$ cat config.mk
export PLATFORM = ihp-sg13g2
export DESIGN_NAME = multicycle_controller
export DESIGN_NICKNAME = d
export VERILOG_FILES = /design/src/rtl/multicycle_controller.sv
export SDC_FILE = /design/constraint.sdc
export NUM_CORES = 1
export LEC_CHECK = 0
export CAP_MARGIN = 15
export CORE_AREA = 24 24 87 90
export DETAILED_ROUTE_END_ITERATION = 6
export DIE_AREA = 0 0 111 114
export DONT_BUFFER_PORTS = 1
export GPL_ROUTABILITY_DRIVEN = 1
export HOLD_SLACK_MARGIN = 0.02
export PLACE_DENSITY = 0.68
export SYNTH_ARGS = -nofsm -noshare
export SYNTH_HDL_FRONTEND = slang
export SYNTH_SLANG_ARGS = --single-unit
$ cat constraint.sdc
create_clock -name clk -period 1.9 [get_ports clk]
set_clock_uncertainty 0.2 [all_clocks]
set_input_delay 0.38 -clock clk [delete_from_list [all_inputs] [get_ports clk]]
set_output_delay 0.38 -clock clk [all_outputs]
set_load 0.1 [all_outputs]
$ cat src/rtl/multicycle_controller.sv
// Moore control FSM for a multicycle RISC-V datapath: fetch/decode/execute/memory/writeback
// sequencing, memory wait states via mem_ready, and a sticky fault state.
module multicycle_controller #(
   parameter logic [7:0] MEM_TIMEOUT = 8'd255
) (
   input  logic       clk,
   input  logic       rst,
   input  logic [6:0] op,
   input  logic       zero,
   input  logic       mem_ready,
   output logic       pc_write,
   output logic       adr_src,
   output logic       mem_write,
   output logic       ir_write,
   output logic [1:0] result_src,
   output logic [1:0] alu_src_a,
   output logic [1:0] alu_src_b,
   output logic [1:0] alu_op,
   output logic [1:0] imm_src,
   output logic       reg_write,
   output logic       instr_done,
   output logic [1:0] fault
);

   localparam logic [3:0] S_FETCH    = 4'd0;
   localparam logic [3:0] S_DECODE   = 4'd1;
   localparam logic [3:0] S_MEMADR   = 4'd2;
   localparam logic [3:0] S_MEMREAD  = 4'd3;
   localparam logic [3:0] S_MEMWB    = 4'd4;
   localparam logic [3:0] S_MEMWRITE = 4'd5;
   localparam logic [3:0] S_EXECR    = 4'd6;
   localparam logic [3:0] S_EXECI    = 4'd7;
   localparam logic [3:0] S_JAL      = 4'd8;
   localparam logic [3:0] S_ALUWB    = 4'd9;
   localparam logic [3:0] S_BEQ      = 4'd10;
   localparam logic [3:0] S_FAULT    = 4'd11;

   logic [3:0] state_q, state_d;
   logic [7:0] wait_cnt_q, wait_cnt_d;
   logic [1:0] fault_q, fault_d;
   logic       timeout_s;
   logic       in_wait_s;
   logic       pc_update_s, branch_s, ir_write_s, mem_write_s, reg_write_s, done_s;

   assign timeout_s = (wait_cnt_q == MEM_TIMEOUT) && !mem_ready;
   assign in_wait_s = (state_q == S_FETCH) || (state_q == S_MEMREAD) || (state_q == S_MEMWRITE);

   // State, wait counter and sticky fault registers
   always_ff @(posedge clk or posedge rst) begin
      if (rst) begin
         state_q    <= S_FETCH;
         wait_cnt_q <= 8'd0;
         fault_q    <= 2'b00;
      end else begin
         state_q    <= state_d;
         wait_cnt_q <= wait_cnt_d;
         fault_q    <= fault_d;
      end
   end

   // Next-state selection; mem_ready beats a coincident timeout
   always_comb begin
      state_d = state_q;
      case (state_q)
         S_FETCH:    state_d = mem_ready ? S_DECODE : (timeout_s ? S_FAULT : S_FETCH);
         S_DECODE: begin
            case (op)
               7'd3, 7'd35: state_d = S_MEMADR;
               7'd51:       state_d = S_EXECR;
               7'd19:       state_d = S_EXECI;
               7'd111:      state_d = S_JAL;
               7'd99:       state_d = S_BEQ;
               default:     state_d = S_FAULT;
            endcase
         end
         S_MEMADR:   state_d = (op == 7'd3) ? S_MEMREAD : S_MEMWRITE;
         S_MEMREAD:  state_d = mem_ready ? S_MEMWB : (timeout_s ? S_FAULT : S_MEMREAD);
         S_MEMWB:    state_d = S_FETCH;
         S_MEMWRITE: state_d = mem_ready ? S_FETCH : (timeout_s ? S_FAULT : S_MEMWRITE);
         S_EXECR:    state_d = S_ALUWB;
         S_EXECI:    state_d = S_ALUWB;
         S_JAL:      state_d = S_ALUWB;
         S_ALUWB:    state_d = S_FETCH;
         S_BEQ:      state_d = S_FETCH;
         S_FAULT:    state_d = S_FAULT;
         default:    state_d = S_FETCH;
      endcase
   end

   // Wait counter restarts on every state change; fault code latched only on FAULT entry
   always_comb begin
      wait_cnt_d = wait_cnt_q;
      fault_d    = fault_q;
      if (state_d != state_q) begin
         wait_cnt_d = 8'd0;
      end else if (in_wait_s && !mem_ready) begin
         wait_cnt_d = wait_cnt_q + 8'd1;
      end else begin
         wait_cnt_d = wait_cnt_q;
      end
      if ((state_d == S_FAULT) && (state_q != S_FAULT)) begin
         fault_d = (state_q == S_DECODE) ? 2'b01 : 2'b10;
      end else begin
         fault_d = fault_q;
      end
   end

   // Per-state datapath controls
   always_comb begin
      adr_src     = 1'b0;
      result_src  = 2'b00;
      alu_src_a   = 2'b00;
      alu_src_b   = 2'b00;
      alu_op      = 2'b00;
      pc_update_s = 1'b0;
      branch_s    = 1'b0;
      ir_write_s  = 1'b0;
      mem_write_s = 1'b0;
      reg_write_s = 1'b0;
      done_s      = 1'b0;
      case (state_q)
         S_FETCH: begin
            alu_src_b   = 2'b10;
            result_src  = 2'b10;
            ir_write_s  = mem_ready;
            pc_update_s = mem_ready;
         end
         S_DECODE: begin
            alu_src_a = 2'b01;
            alu_src_b = 2'b01;
         end
         S_MEMADR: begin
            alu_src_a = 2'b10;
            alu_src_b = 2'b01;
         end
         S_MEMREAD:  adr_src = 1'b1;
         S_MEMWB: begin
            result_src  = 2'b01;
            reg_write_s = 1'b1;
            done_s      = 1'b1;
         end
         S_MEMWRITE: begin
            adr_src     = 1'b1;
            mem_write_s = 1'b1;
            done_s      = mem_ready;
         end
         S_EXECR: begin
            alu_src_a = 2'b10;
            alu_op    = 2'b10;
         end
         S_EXECI: begin
            alu_src_a = 2'b10;
            alu_src_b = 2'b01;
            alu_op    = 2'b10;
         end
         S_JAL: begin
            alu_src_a   = 2'b01;
            alu_src_b   = 2'b10;
            pc_update_s = 1'b1;
         end
         S_ALUWB: begin
            reg_write_s = 1'b1;
            done_s      = 1'b1;
         end
         S_BEQ: begin
            alu_src_a = 2'b10;
            alu_op    = 2'b01;
            branch_s  = 1'b1;
            done_s    = 1'b1;
         end
         default: begin
            adr_src = 1'b0;
         end
      endcase
   end

   // Immediate format follows the opcode regardless of state
   always_comb begin
      case (op)
         7'd35:   imm_src = 2'b01;
         7'd99:   imm_src = 2'b10;
         7'd111:  imm_src = 2'b11;
         default: imm_src = 2'b00;
      endcase
   end

   assign pc_write   = (pc_update_s | (branch_s & zero)) & ~rst;
   assign ir_write   = ir_write_s & ~rst;
   assign mem_write  = mem_write_s & ~rst;
   assign reg_write  = reg_write_s & ~rst;
   assign instr_done = done_s & ~rst;
   assign fault      = fault_q;

endmodule

Word level (Yosys, flattened, before mapping)
Index checks and enable logic that the tools add are counted.
- multiplexer cells: 24
- eq/ne operators: 21
- reductions and logical operators: 18
- bitwise logic cells: 8
- add/sub/neg operators: 1
- operators with widths (kind ; number):
    $pmux W4 S7 ; 1
    $mux W4 ; 6
    $eq A4 B4 Y1 const B ; 5
    $pmux W4 S5 ; 1
    $eq A4 B3 Y1 const B ; 4
    $mux W8 ; 2
    $pmux W2 S2 ; 4
    $eq A7 B6 Y1 const B ; 2
    $eq A7 B7 Y1 const B ; 2
    $reduce_or A2 Y1 ; 6
    $reduce_or A3 Y1 ; 3
    $add A8 B1 Y8 const B ; 1
    $eq A4 B2 Y1 const B ; 2
    $eq A8 B8 Y1 const B ; 1
    $eq A7 B2 Y1 const B ; 1
    $eq A7 B5 Y1 const B ; 1
    $and A1 B1 Y1 ; 6
    $pmux W2 S3 ; 1
    $mux W1 ; 5
    $eq A4 B1 Y1 const B ; 1
    $logic_not A4 Y1 ; 1
    $ne A4 B4 Y1 ; 1
    $ne A4 B4 Y1 const B ; 1
    $pmux W1 S2 ; 2
    9 further kinds ; 12
- logic and storage cells: 75
- flip-flop bits (word level): 14
- input bits: 11

Longest topological paths before layout
Gate-level depths: netlist of the first run.
- depth after elaboration: 7
- mapped depth: 9
- depth with buffers taken out: 6

Least setup slack after synthesis of the first run
No wires, ideal clock.
- kind: register to output
- start point: register state_q[1]
- end point: output port ir_write
- arrival time: 2.322 ns
- slack: -1.002 ns
- data required time: 1.320 ns
- stages on the path, launching flop included: 5
- cells stage by stage: dfrbpq_1 buf_8 buf_8 nor4_1 and3_1
- word-level cells in the longest chain between the ends: 3
- ends and longest elaborated chain (item ; line ; source):
    from (decl) ; 38 ; logic [3:0] state_q, state_d;
    from (signal assigned) ; 55 ; state_q <= state_d;
    $logic_not A4 Y1 ; 121 ; case (state_q)
    $mux W1 ; 121 ;
    $and A1 B1 Y1 ; 188 ; assign ir_write = ir_write_s & ~rst;
    to (decl) ; 14 ; output logic ir_write,
No other way between the ends.

Final worst setup path of the first run
- start point: register state_q[1]
- end point: output port alu_src_b[0]
- word-level cells in the longest chain between the ends: 3
- elaborated cells on any way between the ends: 8
- those cells by class: eq/ne (4); mux (1); reduce/logical (3)
- ends and longest elaborated chain (item ; line ; source):
    $eq A4 B1 Y1 (tied with other cells) ; 121 ;
    $reduce_or A3 Y1 (no line) or $reduce_or A2 Y1 (tied branches) ; -- ;
    $pmux W2 S2 * ; 121 ;
    to (decl) ; 17 ; output logic [1:0] alu_src_b,
Every way passes the cells marked *; elsewhere a longest branch is shown, timed or not.

==> results.py, run 1 <==
metrics = {
    "clocking": {
        "cts-root-buf": "buf_2",
        "htreeDepth": 1,
        "post_cts_resized": 0,
        "numCtsBuffers": 3,
        "cts_setup_buffers": 0,
        "clk_latency_ps": 180,
        "cts_hold_buf": 0,
        "cts_buffer_depth": 2,
        "cts_tree": "done",
        "cts.clk_slew.worst_paths_ps": 80,
        "clkSinkCount": 14,
    },
    "setup_path": {
        "cp-start-kind": "flop",
        "required_ps": 1320,
        "worstPathMaxFanout": 7,
        "arrival_ps": 1220,
        "reg2reg_slack_ps": 190,
        "endpoint_kind": "primary output",
        "ff2ff_path_depth": 7,
        "worstSetupPathType": "reg -> out",
    },
    "place": {
        "port_buffers": 0,
        "dpl_cell_area_mm2": 0.00226,
        "post-dp-hpwl_um": 3670,
        "pre_cts_ws_ps": 124,
        "place.gp.congestion": 0.545,
        "dp.cells": 172,
    },
    "finish": {
        "fin_util": 0.601,
        "final_area_mm2": 0.00229,
        "multiInputGateArea_mm2": 0.00127,
        "drive_gt1_frac": 0.149,
        "fillerInstances": 213,
        "area.sequential_um2": 686,
        "area_delta_synth_final_pct": 9.19,
        "fin_nets": 188,
        "layout.cells.non_filler": 175,
        "num_antenna_cells": 0,
        "layout_common_cells": "nor3_1 (16), nor2_1 (16), buf_2 (14), dfrbpq_1 (14)",
    },
    "routing": {
        "first_pass_iters": 4,
        "vias": 1176,
        "ant_nets": 0,
        "post-route-drc-count": 0,
        "vias_per_cell": 6.72,
        "first_iter_violations": 128,
        "wl_metal3_um": 2160,
        "wl_per_cell_um": 25.8,
        "wl_metal4_um": 109,
        "wl_metal2_um": 2240,
        "wirelength_um": 4510,
    },
    "power_and_ir_drop": {
        "power.leakage_nw": 105,
        "p_sw_frac": 0.528,
        "p_comb_frac": 0.620,
        "p_switching_mw": 0.896,
        "power_density_mw_per_mm2": 742,
        "p_seq_frac": 0.326,
        "p_int_mw": 0.800,
        "clkPwrFrac": 0.053,
        "total_power_mw": 1.70,
        "peakVddDrop_v": 0.00657,
    },
    "synthesis": {
        "syn-cell-area_mm2": 0.00209,
        "syn_nets": 165,
        "synth_warnings": 1,
        "synth.distinct_cells": 31,
        "yosysTopAreaCell": "dfrbpq_1",
        "synth.avg_cell_area_um2": 13.6,
        "synth_cells": 154,
        "synthTopCellsByArea": "dfrbpq_1 (33%), nor3_1 (7.4%), nor2_1 (5.5%)",
        "yosysTopAreaCellShare": 0.328,
        "ys_seq_area_frac": 0.328,
        "synth_top_flop_cell": "dfrbpq_1",
        "synth-seq-cells": 14,
    },
    "sta": {
        "setup_slack_ps": 102,
        "setup_violations": 0,
        "min_period_ps": 1800,
        "slew_viol_final": 0,
        "tns_ps": 0,
        "worstMarginPinSlew_ps": 449,
        "relSlewSlack": 0.821,
        "drv_fanout": 0,
        "max_clock_freq_ghz": 0.556,
        "finalCritPeriodShare": 0.946,
        "hold_viol": 0,
        "rsz0062_at_grt": "no",
        "hold_ws_ps": 163,
    },
    "global_routing": {
        "grt_pass1_vias": 1182,
        "grt_pass1_wl_um": 7220,
        "grt-ovfl-total": 0,
        "antenna_found_initial": 0,
        "grt_use_total": 0.0505,
        "grt_max_degree": 11,
    },
    "worst_hold_path": {
        "hp-class": "reg -> reg",
        "min_path_cells": 2,
    },
    "floorplanning": {
        "initial_utilization": 0.551,
        "taps": 0,
        "io_pins": 29,
        "dieHeight_um": 114,
        "placementRows": 16,
        "core_area_mm2": 0.00380,
        "dieArea_mm2": 0.0127,
        "die_x_um": 111,
    },
    "job": {
        "cap_violations": 0,
    },
    "run_status": {
        "status": "completed",
    },
}
## power by group through the flow
stage / Clock [mW] / Combinational, mW / Sequential, mW
after detailed placement: 0 / 1.05 / 0.561
after floorplan: 0 / 0.937 / 0.528
after global placement: 0 / 1.03 / 0.558
final: 0.0901 / 1.05 / 0.553
after CTS: 0.0910 / 1.05 / 0.553
after global routing: 0.100 / 1.14 / 0.559
## cell usage after synthesis, types with 4 or more instances
| library cell | count |
|---|---|
| nor2b_1 | 4 |
| nand2_1 | 10 |
| nand3_1 | 8 |
| nand2b_1 | 6 |
| inv_1 | 6 |
| o21ai_1 | 11 |
| buf_4 | 4 |
| nor2_1 | 16 |
| dfrbpq_1 | 14 |
| nand4_1 | 7 |
| xnor2_1 | 4 |
| nor3_1 | 17 |
| nor4_1 | 4 |
| xor2_1 | 8 |
| a21oi_1 | 6 |
## kinds of logic (layout without fill, tap and decap cells)
group	Yosys count	after routing	share of synthesized area
AO/OA/AOI/OAI	24	24	0.115
flip-flops	14	14	0.328
buffers and inverters	16	37	0.0815
AND/OR/NAND/NOR	88	88	0.393
XOR/XNOR	12	12	0.0832
## per-layer routing
metal   share of wire  global-route usage  up-vias
Metal1              -                   -      599
Metal2           0.50               0.120      546
Metal3           0.48              0.0853       31
Metal4          0.024             0.00154        0
Metal5              0                   0        -
## sequential cells by signal (all words and copies together), names as in the netlist
register and count:
fault 2, state_q 4, wait_cnt_q 8
## critical path: stages, from the launching register on
cell      delay (ps)
dfrbpq_1         280
buf_1            170
inv_1            120
nor3_1           120
a21oi_1           60
nor2_1            60
buf_2            220
## layout make-up
class / count / area share
multi-input cells: 124 / 0.556
repair buffers: 27 / 0.114
inverters: 7 / 0.0175
clock buffers: 3 / 0.0119
flip-flops and latches: 14 / 0.300
## worst paths after layout
check / from / to
worst max-delay path: state_q[1] / alu_src_b[0]
worst max register to register: state_q[3] / wait_cnt_q[3]
worst min register to register: wait_cnt_q[7] / wait_cnt_q[7]
max in group asynchronous: rst / wait_cnt_q[4]
min in group asynchronous: rst / state_q[2]
worst min-delay path: wait_cnt_q[7] / wait_cnt_q[7]
Note: power is estimated with default switching activity, not from simulation.
==> run 2, diff against run 1 <==
--- a/config.mk
+++ b/config.mk
@@ -6,13 +6,15 @@
 export NUM_CORES = 1
 export LEC_CHECK = 0
 export CAP_MARGIN = 15
-export CORE_AREA = 24 24 87 90
+export CELL_PAD_IN_SITES_DETAIL_PLACEMENT = 1
+export CELL_PAD_IN_SITES_GLOBAL_PLACEMENT = 1
+export CORE_MARGIN = 24
+export CORE_UTILIZATION = 48
 export DETAILED_ROUTE_END_ITERATION = 6
-export DIE_AREA = 0 0 111 114
 export DONT_BUFFER_PORTS = 1
 export GPL_ROUTABILITY_DRIVEN = 1
 export HOLD_SLACK_MARGIN = 0.02
-export PLACE_DENSITY = 0.68
+export PLACE_DENSITY = 0.79
 export SYNTH_ARGS = -nofsm -noshare
 export SYNTH_HDL_FRONTEND = slang
 export SYNTH_SLANG_ARGS = --single-unit
==> run 2 against run 1 <==
  * Routed wire length increased by 8.2%
  * Critical path depth unchanged
  * Utilization decreased by 2.0 points
  * Cell count increased by 0.57%
  * Critical path type unchanged
==> results.py, run 2 (synthesis gave the netlist of run 1 again) <==
metrics = {
    "run_status": {
        "status": "completed",
    },
    "global_routing": {
        "grt-ovfl-total": 0,
        "grt_use_total": 0.0536,
        "antenna_found_initial": 0,
        "grt_pass1_vias": 1256,
        "grt_max_degree": 11,
        "grt_pass1_wl_um": 7860,
    },
    "floorplanning": {
        "dieArea_mm2": 0.0130,
        "die_x_um": 114,
        "core_area_mm2": 0.00398,
        "placementRows": 16,
        "io_pins": 29,
        "dieHeight_um": 114,
        "initial_utilization": 0.526,
        "taps": 0,
    },
    "worst_hold_path": {
        "hp-class": "reg -> reg",
        "hold_start": "wait_cnt_q[0]",
        "worstHoldEndpoint": "wait_cnt_q[0]",
        "min_path_cells": 2,
    },
    "setup_path": {
        "worstPathMaxFanout": 7,
        "arrival_ps": 1170,
        "worstSetupPathType": "reg -> out",
        "crit_slowest_cell": "dfrbpq_1",
        "cpPeakStageDelay_ps": 230,
        "r2r-start": "state_q[1]",
        "reg2reg_slack_ps": 160,
        "endpoint_kind": "primary output",
        "required_ps": 1320,
        "ff2ff_path_depth": 7,
        "r2r_end": "wait_cnt_q[3]",
        "cp-start-kind": "flop",
        "path_cells": "buf_1, nand2b_1, nor2_1, a21oi_1, nor3_1, buf_4",
    },
    "sta": {
        "max_clock_freq_ghz": 0.570,
        "finalCritPeriodShare": 0.923,
        "tns_ps": 0,
        "rsz0062_at_grt": "no",
        "worstMarginPinSlew_ps": 434,
        "drv_fanout": 0,
        "min_period_ps": 1750,
        "setup_violations": 0,
        "relSlewSlack": 0.827,
        "hold_viol": 0,
        "slew_viol_final": 0,
    },
    "routing": {
        "wl_metal2_um": 2460,
        "post-route-drc-count": 0,
        "first_iter_violations": 89,
        "vias": 1169,
        "first_pass_iters": 4,
        "vias_per_cell": 6.64,
        "wl_metal4_um": 34,
        "wl_metal3_um": 2380,
        "wl_per_cell_um": 27.7,
        "ant_nets": 0,
        "wirelength_um": 4880,
    },
    "clocking": {
        "numCtsBuffers": 3,
        "cts_buffer_depth": 2,
        "clkSinkCount": 14,
        "cts_tree": "done",
        "cts-root-buf": "buf_2",
        "clk_latency_ps": 170,
        "cts_setup_buffers": 0,
        "cts.clk_slew.worst_paths_ps": 70,
        "htreeDepth": 1,
    },
    "power_and_ir_drop": {
        "total_power_mw": 1.73,
        "power_density_mw_per_mm2": 750,
        "peakVddDrop_v": 0.00346,
        "power.leakage_nw": 92.4,
    },
    "finish": {
        "num_antenna_cells": 0,
        "largest_reg_flops": 8,
        "layout.cells.non_filler": 176,
        "area_delta_synth_final_pct": 10.4,
        "largest_register": "wait_cnt_q",
        "layout_common_cells": "nor3_1 (16), nor2_1 (16), buf_2 (16), dfrbpq_1 (13), o21ai_1 (11)",
        "fin_nets": 189,
        "fillerInstances": 303,
        "drive_gt1_frac": 0.176,
    },
    "place": {
        "port_buffers": 0,
        "place.gp.congestion": 0.524,
        "post-dp-hpwl_um": 4050,
        "dp.cells": 173,
    },
    "job": {
        "cap_violations": 0,
    },
}
[run 2: cell types whose count changed in the layout (fill, tap and decap cells not counted), sizes merged]
cell / change
buf: +1
[run 2: final cells by class]
type,instances,area (um^2),area share
timing repair buffer,28,279,0.121
sequential,14,688,0.297
inverter,7,39.9,0.0173
clock buffer,3,27.2,0.0118
multi-input combinational,124,1280,0.553
[run 2: metal layers]
layer / GRT usage / share of wire
Metal2: 0.128 / 0.50
Metal3: 0.0907 / 0.49
Metal4: 0 / 0.0070
Metal5: 0 / 0
[run 2: power breakdown]
part | switching [mW] | internal, mW | total [mW]
Clock | 0.0535 | 0.0317 | 0.0853
Sequential | 0.0704 | 0.478 | 0.549
Combinational | 0.789 | 0.312 | 1.10
Total | 0.913 | 0.822 | 1.73
[run 2: worst max-delay path: cells and delay by family, from the launching register on]
kind | cells | cell delay, ps
AO/OA/AOI/OAI | 1 | 50
buffers and inverters | 2 | 340
flip-flops | 1 | 230
AND/OR/NAND/NOR | 3 | 380
[run 2: worst max path at each step]
stage,startpoint,endpoint
4_1_cts,state_q[1],alu_src_b[0]
6_report,state_q[2],reg_write
5_1_grt,state_q[1],alu_src_b[0]
2_1_floorplan,state_q[1],ir_write
3_5_place_dp,op[0],wait_cnt_q[3]
3_3_place_gp,op[0],wait_cnt_q[0]
[run 2: timing repair]
| action | 4_1_cts | 5_1_grt |
|---|---|---|
| setup endpoints to repair | 0 | 4 |
| gates resized for setup | 0 | 5 |
| hold buffers | 0 | 0 |
[run 2: stage by stage]
| step | hold WS [ps] | setup WS, ps | utilization | area (um^2) |
|---|---|---|---|---|
| final | 161 | 146 | 0.581 | 2310 |
| after CTS | 169 | 50.7 | 0.577 | 2300 |
| after global placement | 133 | 214 | 0.570 | 2270 |
| after floorplan | 101 | -303 | - | 2160 |
| after global routing | 188 | 12.9 | 0.581 | 2310 |
| after detailed placement | 151 | 139 | 0.570 | 2270 |
==> run 3, diff against run 2 <==
--- a/config.mk
+++ b/config.mk
@@ -5,7 +5,7 @@
 export SDC_FILE = /design/constraint.sdc
 export NUM_CORES = 1
 export LEC_CHECK = 0
-export CAP_MARGIN = 15
+export CAP_MARGIN = 25
 export CELL_PAD_IN_SITES_DETAIL_PLACEMENT = 1
 export CELL_PAD_IN_SITES_GLOBAL_PLACEMENT = 1
 export CORE_MARGIN = 24
@@ -14,7 +14,7 @@
 export DONT_BUFFER_PORTS = 1
 export GPL_ROUTABILITY_DRIVEN = 1
 export HOLD_SLACK_MARGIN = 0.02
-export PLACE_DENSITY = 0.79
+export PLACE_DENSITY_LB_ADDON = 0.12
 export SYNTH_ARGS = -nofsm -noshare
 export SYNTH_HDL_FRONTEND = slang
 export SYNTH_SLANG_ARGS = --single-unit
==> run 3 against run 2 <==
  * Highest routed layer unchanged
  * Critical path depth grew 1
  * Sequential share of layout area shrank 0.15 points
  * Final area grew 0.78%
  * Worst hold slack gained 7.3 ps
==> results.py, run 3 (synthesis gave the netlist of run 1 again) <==
metrics = {
    "sta": {
        "slew_viol_final": 0,
        "max_clock_freq_ghz": 0.574,
        "setup_violations": 0,
        "hold_ws_ps": 169,
        "rsz0062_at_grt": "no",
        "min_period_ps": 1740,
        "relSlewSlack": 0.825,
        "worstMarginPinSlew_ps": 438,
        "finalCritPeriodShare": 0.917,
        "hold_viol": 0,
        "drv_fanout": 0,
    },
    "clocking": {
        "htreeDepth": 1,
        "clkSinkCount": 14,
        "cts_buffer_depth": 2,
        "numCtsBuffers": 3,
        "cts-root-buf": "buf_2",
        "cts_setup_buffers": 0,
        "cts_tree": "done",
        "clk_latency_ps": 180,
        "cts.clk_slew.worst_paths_ps": 70,
    },
    "routing": {
        "vias": 1170,
        "post-route-drc-count": 0,
        "ant_nets": 0,
        "wirelength_um": 4990,
        "wl_metal3_um": 2390,
        "vias_per_cell": 6.69,
        "wl_metal2_um": 2550,
        "wl_metal4_um": 45,
        "first_pass_iters": 4,
        "wl_per_cell_um": 28.5,
        "first_iter_violations": 122,
        "top_layer_used": "Metal4",
    },
    "global_routing": {
        "grt-ovfl-total": 0,
        "grt_pass1_vias": 1269,
        "antenna_found_initial": 0,
        "grt_use_total": 0.0570,
        "grt_pass1_wl_um": 8260,
        "grt_max_degree": 11,
    },
    "finish": {
        "fin_util": 0.586,
        "area_delta_synth_final_pct": 11.3,
        "num_antenna_cells": 0,
        "layout_common_cells": "nor3_1 (16), nor2_1 (16), buf_2 (16), dfrbpq_1 (12), o21ai_1 (11)",
        "fin_nets": 188,
        "layout.cells.non_filler": 175,
        "largest_reg_flops": 8,
        "largest_register": "wait_cnt_q",
        "drive_gt1_frac": 0.183,
    },
    "setup_path": {
        "worstPathMaxFanout": 8,
        "arrival_ps": 1160,
        "required_ps": 1320,
        "worstSetupPathType": "reg -> out",
        "cp-start-kind": "flop",
        "endpoint_kind": "primary output",
    },
    "floorplanning": {
        "die_x_um": 114,
        "initial_utilization": 0.526,
        "core_area_mm2": 0.00398,
        "io_pins": 29,
        "placementRows": 16,
        "dieHeight_um": 114,
        "dieArea_mm2": 0.0130,
        "taps": 0,
    },
    "place": {
        "post-dp-hpwl_um": 4180,
        "port_buffers": 0,
        "dp.cells": 172,
        "place.gp.congestion": 0.525,
    },
    "job": {
        "cap_violations": 0,
    },
    "run_status": {
        "status": "completed",
    },
    "power_and_ir_drop": {
        "power_density_mw_per_mm2": 759,
        "peakVddDrop_v": 0.00388,
        "power.leakage_nw": 94.3,
    },
    "worst_hold_path": {
        "hp-class": "reg -> reg",
    },
}
-- run 3: worst max-delay path, cell delays in order (launching register included) --
cell and delay (ps):
dfrbpq_2 240, buf_2 140, buf_1 100, nor2_1 50, nor2_1 60, a21oi_1 50, nor4_2 100, buf_2 250
-- run 3: final cells by class --
class	count	area (um^2)
flip-flops and latches	14	689
multi-input cells	124	1270
repair buffers	27	299
inverters	7	39.9
fillers	293	1650
clock buffers	3	27.2
-- run 3: power by group --
| part | switching, mW | internal (mW) |
|---|---|---|
| clock network | 0.0554 | 0.0318 |
| logic | 0.794 | 0.334 |
| registers | 0.0734 | 0.480 |
| total | 0.923 | 0.846 |
-- run 3: final timing paths --
check | start | end | slack, ps | depth (start not counted)
max | state_q[3] | pc_write | 160 | 7
min | wait_cnt_q[3] | wait_cnt_q[3] | 170 | 2
max reg2reg | state_q[2] | wait_cnt_q[1] | 170 | 7
min reg2reg | wait_cnt_q[3] | wait_cnt_q[3] | 170 | 2
max in group asynchronous | rst | wait_cnt_q[3] | 910 | 2
min in group asynchronous | rst | state_q[0] | 310 | 1
-- run 3: through the flow --
step                      total power, mW  cell area (um^2)  setup TNS [ps]  worst slack [ps]
after CTS                            1.76              2320               0              64.3
final                                1.77              2330               0               157
after global placement               1.64              2290               0               227
after detailed placement             1.67              2290               0               105
after global routing                 1.88              2330               0              1.42
after floorplan                      1.46              2160            -539              -303
-- run 3: layer usage --
metal,GRT usage,vias up
Metal1,-,595
Metal3,0.0947,7
Metal2,0.138,568
Metal4,0,0
Metal5,0,-
-- run 3: timing repair --
action / CTS / global route
gates resized for setup: 0 / 5
endpoints found under the setup margin: 0 / 7
hold buffers: 0 / 0
